### config.mk
export PLATFORM = ihp-sg13g2
export DESIGN_NAME = fetch_queue
export DESIGN_NICKNAME = d
export VERILOG_FILES = /design/src/rtl/fetch_queue_pkg.sv /design/src/rtl/fetch_queue.sv
export SDC_FILE = /design/constraint.sdc
export NUM_CORES = 1
export LEC_CHECK = 0
export BUFFER_PORTS_ARGS = -buffer_cell sg13g2_buf_2
export CAP_MARGIN = 5
export CORE_MARGIN = 24
export CORE_UTILIZATION = 30
export DETAILED_ROUTE_END_ITERATION = 6
export PLACE_DENSITY = 0.49
export SYNTH_ARGS = -nofsm -noshare
export SYNTH_HDL_FRONTEND = slang
export SYNTH_SLANG_ARGS = --single-unit
### constraint.sdc
create_clock -name i_clk -period 1.95 [get_ports i_clk]
set_input_delay 0.2925 -clock i_clk [delete_from_list [all_inputs] [get_ports i_clk]]
set_output_delay 0.2925 -clock i_clk [all_outputs]
set_load 0.05 [all_outputs]
### src/rtl/fetch_queue_pkg.sv
// Shared types for the instruction fetch queue: the instruction word and
// the queue's control-state encoding.
package Types;

  typedef logic [31:0] word;

  typedef enum logic [1:0] {
    FETCH = 2'd0,
    DRAIN = 2'd1,
    DONE  = 2'd2
  } fq_state_e;

endpackage

### src/rtl/fetch_queue.sv
// Dual-issue instruction fetch queue: requests bundles from ROM, buffers them
// in a circular FIFO and presents up to two program-ordered words to decode.
module fetch_queue
  import Types::*;
#(
  parameter int DEPTH = 8
) (
  input  logic                     i_clk,
  input  logic                     i_rst_n,
  output logic                     o_fetch_en,
  input  word                      i_insts [0:1],
  output word                      o_insts [0:1],
  output logic [1:0]               o_valid,
  input  logic                     i_deq_ready,
  output logic [$clog2(DEPTH):0]   o_count,
  output logic                     o_done
);

  localparam int AW = $clog2(DEPTH);
  localparam int CW = AW + 1;

  word             mem_reg [DEPTH];
  logic [AW-1:0]   head_reg, head_next;
  logic [AW-1:0]   tail_reg, tail_next;
  logic [AW-1:0]   head_p1, tail_p1;
  logic [CW-1:0]   count_reg, count_next;
  logic            inflight_reg;
  fq_state_e       state_reg, state_next;

  logic            sample;
  logic            eof;
  logic            room;
  logic            fetch_en;
  logic [1:0]      enq_n;
  logic [1:0]      deq_n;

  assign head_p1 = head_reg + AW'(1);
  assign tail_p1 = tail_reg + AW'(1);

  // ROM data is only meaningful the cycle after a request, and only while
  // the program has not yet ended.
  assign sample = inflight_reg && (state_reg == FETCH);
  assign eof    = sample && ((i_insts[0] == '0) || (i_insts[1] == '0));

  always_comb begin
    enq_n = 2'd0;
    if (sample && (i_insts[0] != '0)) begin
      enq_n = (i_insts[1] != '0) ? 2'd2 : 2'd1;
    end
  end

  assign deq_n = !i_deq_ready          ? 2'd0 :
                 (count_reg >= CW'(2)) ? 2'd2 : {1'b0, count_reg[0]};

  // Reserve space for the bundle already in flight plus the one requested now.
  assign room = (int'(count_reg) + (inflight_reg ? 2 : 0) + 2) <= DEPTH;

  // Suppressing the request on the end-of-program sample means no bundle
  // can still be outstanding once the queue is draining.
  assign fetch_en   = (state_reg == FETCH) && room && !eof;
  assign o_fetch_en = fetch_en && i_rst_n;

  assign head_next  = head_reg + AW'(deq_n);
  assign tail_next  = tail_reg + AW'(enq_n);
  assign count_next = count_reg + CW'(enq_n) - CW'(deq_n);

  always_comb begin
    state_next = state_reg;
    case (state_reg)
      FETCH:   if (eof) state_next = DRAIN;
      DRAIN:   if (count_reg == '0) state_next = DONE;
      default: state_next = DONE;
    endcase
  end

  always_ff @(posedge i_clk or negedge i_rst_n) begin
    if (!i_rst_n) begin
      head_reg     <= '0;
      tail_reg     <= '0;
      count_reg    <= '0;
      inflight_reg <= 1'b0;
      state_reg    <= FETCH;
    end else begin
      head_reg     <= head_next;
      tail_reg     <= tail_next;
      count_reg    <= count_next;
      inflight_reg <= fetch_en;
      state_reg    <= state_next;
    end
  end

  // Storage carries no reset; validity comes solely from count_reg.
  always_ff @(posedge i_clk) begin
    if (enq_n != 2'd0) mem_reg[tail_reg] <= i_insts[0];
    if (enq_n == 2'd2) mem_reg[tail_p1]  <= i_insts[1];
  end

  assign o_valid[0] = (count_reg >= CW'(1));
  assign o_valid[1] = (count_reg >= CW'(2));
  assign o_insts[0] = o_valid[0] ? mem_reg[head_reg] : '0;
  assign o_insts[1] = o_valid[1] ? mem_reg[head_p1]  : '0;
  assign o_count    = count_reg;
  assign o_done     = (state_reg == DONE);

  a_no_overflow: assert property (@(posedge i_clk) disable iff (!i_rst_n)
    count_reg <= CW'(DEPTH));

endmodule

==> run_results.csv <==
group,metric,value,unit
sta,finalHoldWorstSlack,0.243,ns
logic_synthesis,synth_top_area_share,0.427,
detailed_routing,routedWlPerCell,36.0,µm
worst_setup_path,crit_fanout,4,
cts,cts_sinks,269,
cts,cts_buffer_depth,3,
worst_setup_path,startpoint,"i_insts[25]",
logic_synthesis,synth_cell_types,37,
sta,slew_headroom,0.853,
status,outcome,"finished, final reports clean",
cells_and_area,final_core_util,0.370,
cells_and_area,final_cell_count_no_fill,2360,
sta,finalCritPeriodShare,0.953,
grt,top_usage_layer,"Metal2",
cts,hold_buffers,0,
grt,first_global_vias,15200,
logic_synthesis,yosysWarnings,1,
cts,cts.root.buffer_cell,"buf_16",
logic_synthesis,synthFlopType,"dfrbpq_1",
cells_and_area,fillers,6430,
cells_and_area,design_area,37600,µm²
sta,finClkSkew,0.00649,ns
sta,rsz0062_at_grt,"true",
cells_and_area,syn_to_final_growth,21.9,%
cells_and_area,layout-drive-gt1-share,0.174,
place,place_area,34900,µm²
grt,grt_max_degree,9,
sta,period_needed,1.86,ns
detailed_routing,firstDrtPassIters,5,
sta,fanout_violations,0,
grt,gr-usage-metal4,0.000864,
floorplan,tap_cells,0,
place,numPortBuffers,138,
power_and_ir_drop,power_leakage,4240,nW
worst_setup_path,reg2reg_from,"state_reg[0]",
logic_synthesis,yosysTopAreaCell,"dfrbpq_1",
floorplan,core-area,102000,µm²
floorplan,fp-row-count,84,
worst_setup_path,critPathCaptureType,"primary output",
power_and_ir_drop,p_total,32.7,mW
detailed_routing,drt_wl_total,85000,µm
job,cap_viol_max_count,0,
logic_synthesis,yosys-top-cells-area,"dfrbpq_1 43%, mux2_1 9.5%, mux4_1 7.8%, a22oi_1 6.9%, o21ai_1 5.9%",
detailed_routing,ant_nets,0,
place,place_inst,2303,
grt,use_metal3,0.137,
detailed_routing,drtIter0Drc,713,
cells_and_area,num_antenna_cells,0,
worst_setup_path,critPathKind,"input port to primary output",
logic_synthesis,synthesis.instances,1809,
worst_setup_path,r2r_slack,0.34,ns
detailed_routing,drc,0,
floorplan,die_w,369,µm
worst_setup_path,arrival,1.57,ns
worst_setup_path,cp-start-kind,"input port",
cts,numCtsBuffers,43,
worst_setup_path,timing.rr.end,"mem_reg[4][2]",
place,gp_congestion,0.494,
power_and_ir_drop,ir_worst_vdd,0.0150,V
sta,finalHoldViolCount,0,
power_and_ir_drop,p_per_area,869,nW/µm²
grt,grt.overflow.total,0,
logic_synthesis,syn_area,30800,µm²
floorplan,start_util,0.303,
grt,grt.total_usage,0.0798,
floorplan,io_pins,139,
cells_and_area,largest_reg_flops,256,
logic_synthesis,avgSynthCellArea,17.0,µm²
detailed_routing,via_per_inst,6.18,
cells_and_area,layout.nets,2422,
cts,clk_pin_slew_worst_paths,0.02,ns
sta,worst_pin_slew,0.368,ns
grt,antenna_found_initial,0,
logic_synthesis,synth-seq-cells,269,
worst_setup_path,required,1.66,ns
sta,drv_slew,0,
cts,cts_tree,"built",
floorplan,die-area,136000,µm²
grt,grt_pass1_wl,122000,µm
sta,finalSetupViolCount,0,
floorplan,die_h,369,µm
place,dp_hpwl,66200,µm
cts,htree_levels,3,
cts,clk_latency,0.28,ns
worst_setup_path,reg2reg_depth,8,
logic_synthesis,seq_area_frac_synth,0.427,
detailed_routing,vias,14600,
sta,max_freq,538,MHz
grt,grtUsagemetal2,0.186,
worst_hold_path,hp-class,"input port to asynchronous set/reset pin",
[layout make-up]
cell class	count	area, µm²	share of cell area
Clock buffer	50	2250	0.0597
Sequential cell	269	13200	0.351
Timing Repair Buffer	477	5320	0.141
Multi-Input combinational cell	1172	14300	0.379
Tie cell	256	1860	0.0494
Inverter	136	744	0.0198
[timing repair]
item	CTS	global route
gates resized for setup	27	77
setup buffers	2	5
endpoints found under the setup margin	58	59
pin swaps	2	5
endpoints found under the hold margin	0	0
gates cloned	0	0
[power by group]
| part | internal [mW] | switching (mW) | total, mW |
|---|---|---|---|
| Combinational | 6.60 | 8.33 | 14.9 |
| Clock | 3.69 | 1.87 | 5.57 |
| Sequential | 11.2 | 0.966 | 12.2 |
| Total | 21.5 | 11.2 | 32.7 |
[cells in the mapped netlist, types with 2 or more instances]
cell type and number:
dfrbpq_1 269, mux2_1 161, a21oi_2 2, and4_1 5
and3_1 2, o21ai_1 199, nor3_1 8, xnor2_1 7
a22oi_1 197, buf_2 81, nor4_1 11, a221oi_1 2
mux4_1 63, a21oi_1 135, inv_1 136, nor2b_1 61
buf_8 15, nor2_2 3, nand4_1 4, nor2_1 132
or2_1 3, nand2b_1 61, buf_1 69, nor4_2 10
buf_4 60, buf_16 6, nand3_1 4, a21o_1 4
nand2_1 86, and2_1 6
[worst max path at each step]
stage | to | slack, ns
5_1_grt | o_insts[26] | -0.01
3_5_place_dp | mem_reg[7][12] | -0.09
2_1_floorplan | o_insts[56] | 0.12
3_3_place_gp | mem_reg[1][10] | -0.11
6_report | o_fetch_en | 0.09
4_1_cts | o_insts[43] | 0.007
[routing by layer]
metal   up-vias  routed length, µm
Metal5        -                 94
Metal2     6817              42900
Metal1     7466                  -
Metal3      293              40200
Metal4        4               1890
[placed cells by master (no fill, tap or decap), types with 7 or more instances in the layout]
cell type	netlist	layout
dfrbpq_1	269	266
tiehi	1	256
buf_2	81	203
o21ai_1	199	199
a22oi_1	197	197
mux2_1	161	161
buf_1	69	153
inv_1	136	134
a21oi_1	135	134
nor2_1	132	124
nand2_1	86	86
buf_4	60	66
mux4_1	63	63
nand2b_1	61	61
nor2b_1	61	61
buf_16	6	54
buf_8	15	51
nor4_2	10	12
nor2_2	3	11
nor4_1	11	9
xnor2_1	7	7
[critical path, stage by stage]
cell and delay (ns):
buf_2 0.07, nor4_1 0.26, nand2_1 0.11, buf_2 0.11, nor4_2 0.18, o21ai_1 0.19
and2_1 0.12, and2_1 0.08, buf_2 0.14
[logic make-up (layout without fill, tap and decap cells)]
group                  count (synthesis)  after routing  synth area share
AO/OA/AOI/OAI                        539            539             0.171
XOR/XNOR                               8              8           0.00377
buffers and inverters                367            663             0.113
flip-flops                           269            269             0.427
multiplexers                         224            224             0.173
other                                  1            256          0.000235
AND/OR/NAND/NOR                      401            401             0.112
[stage by stage]
step	TNS, ns	setup slack [ns]
after global routing	-0.0173	-0.0102
after floorplan	0	0.118
after global placement	-11.01	-0.114
after detailed placement	-3.80	-0.0904
after CTS	0	0.00661
final	0	0.0923
Power figures use the tool's default switching activity.
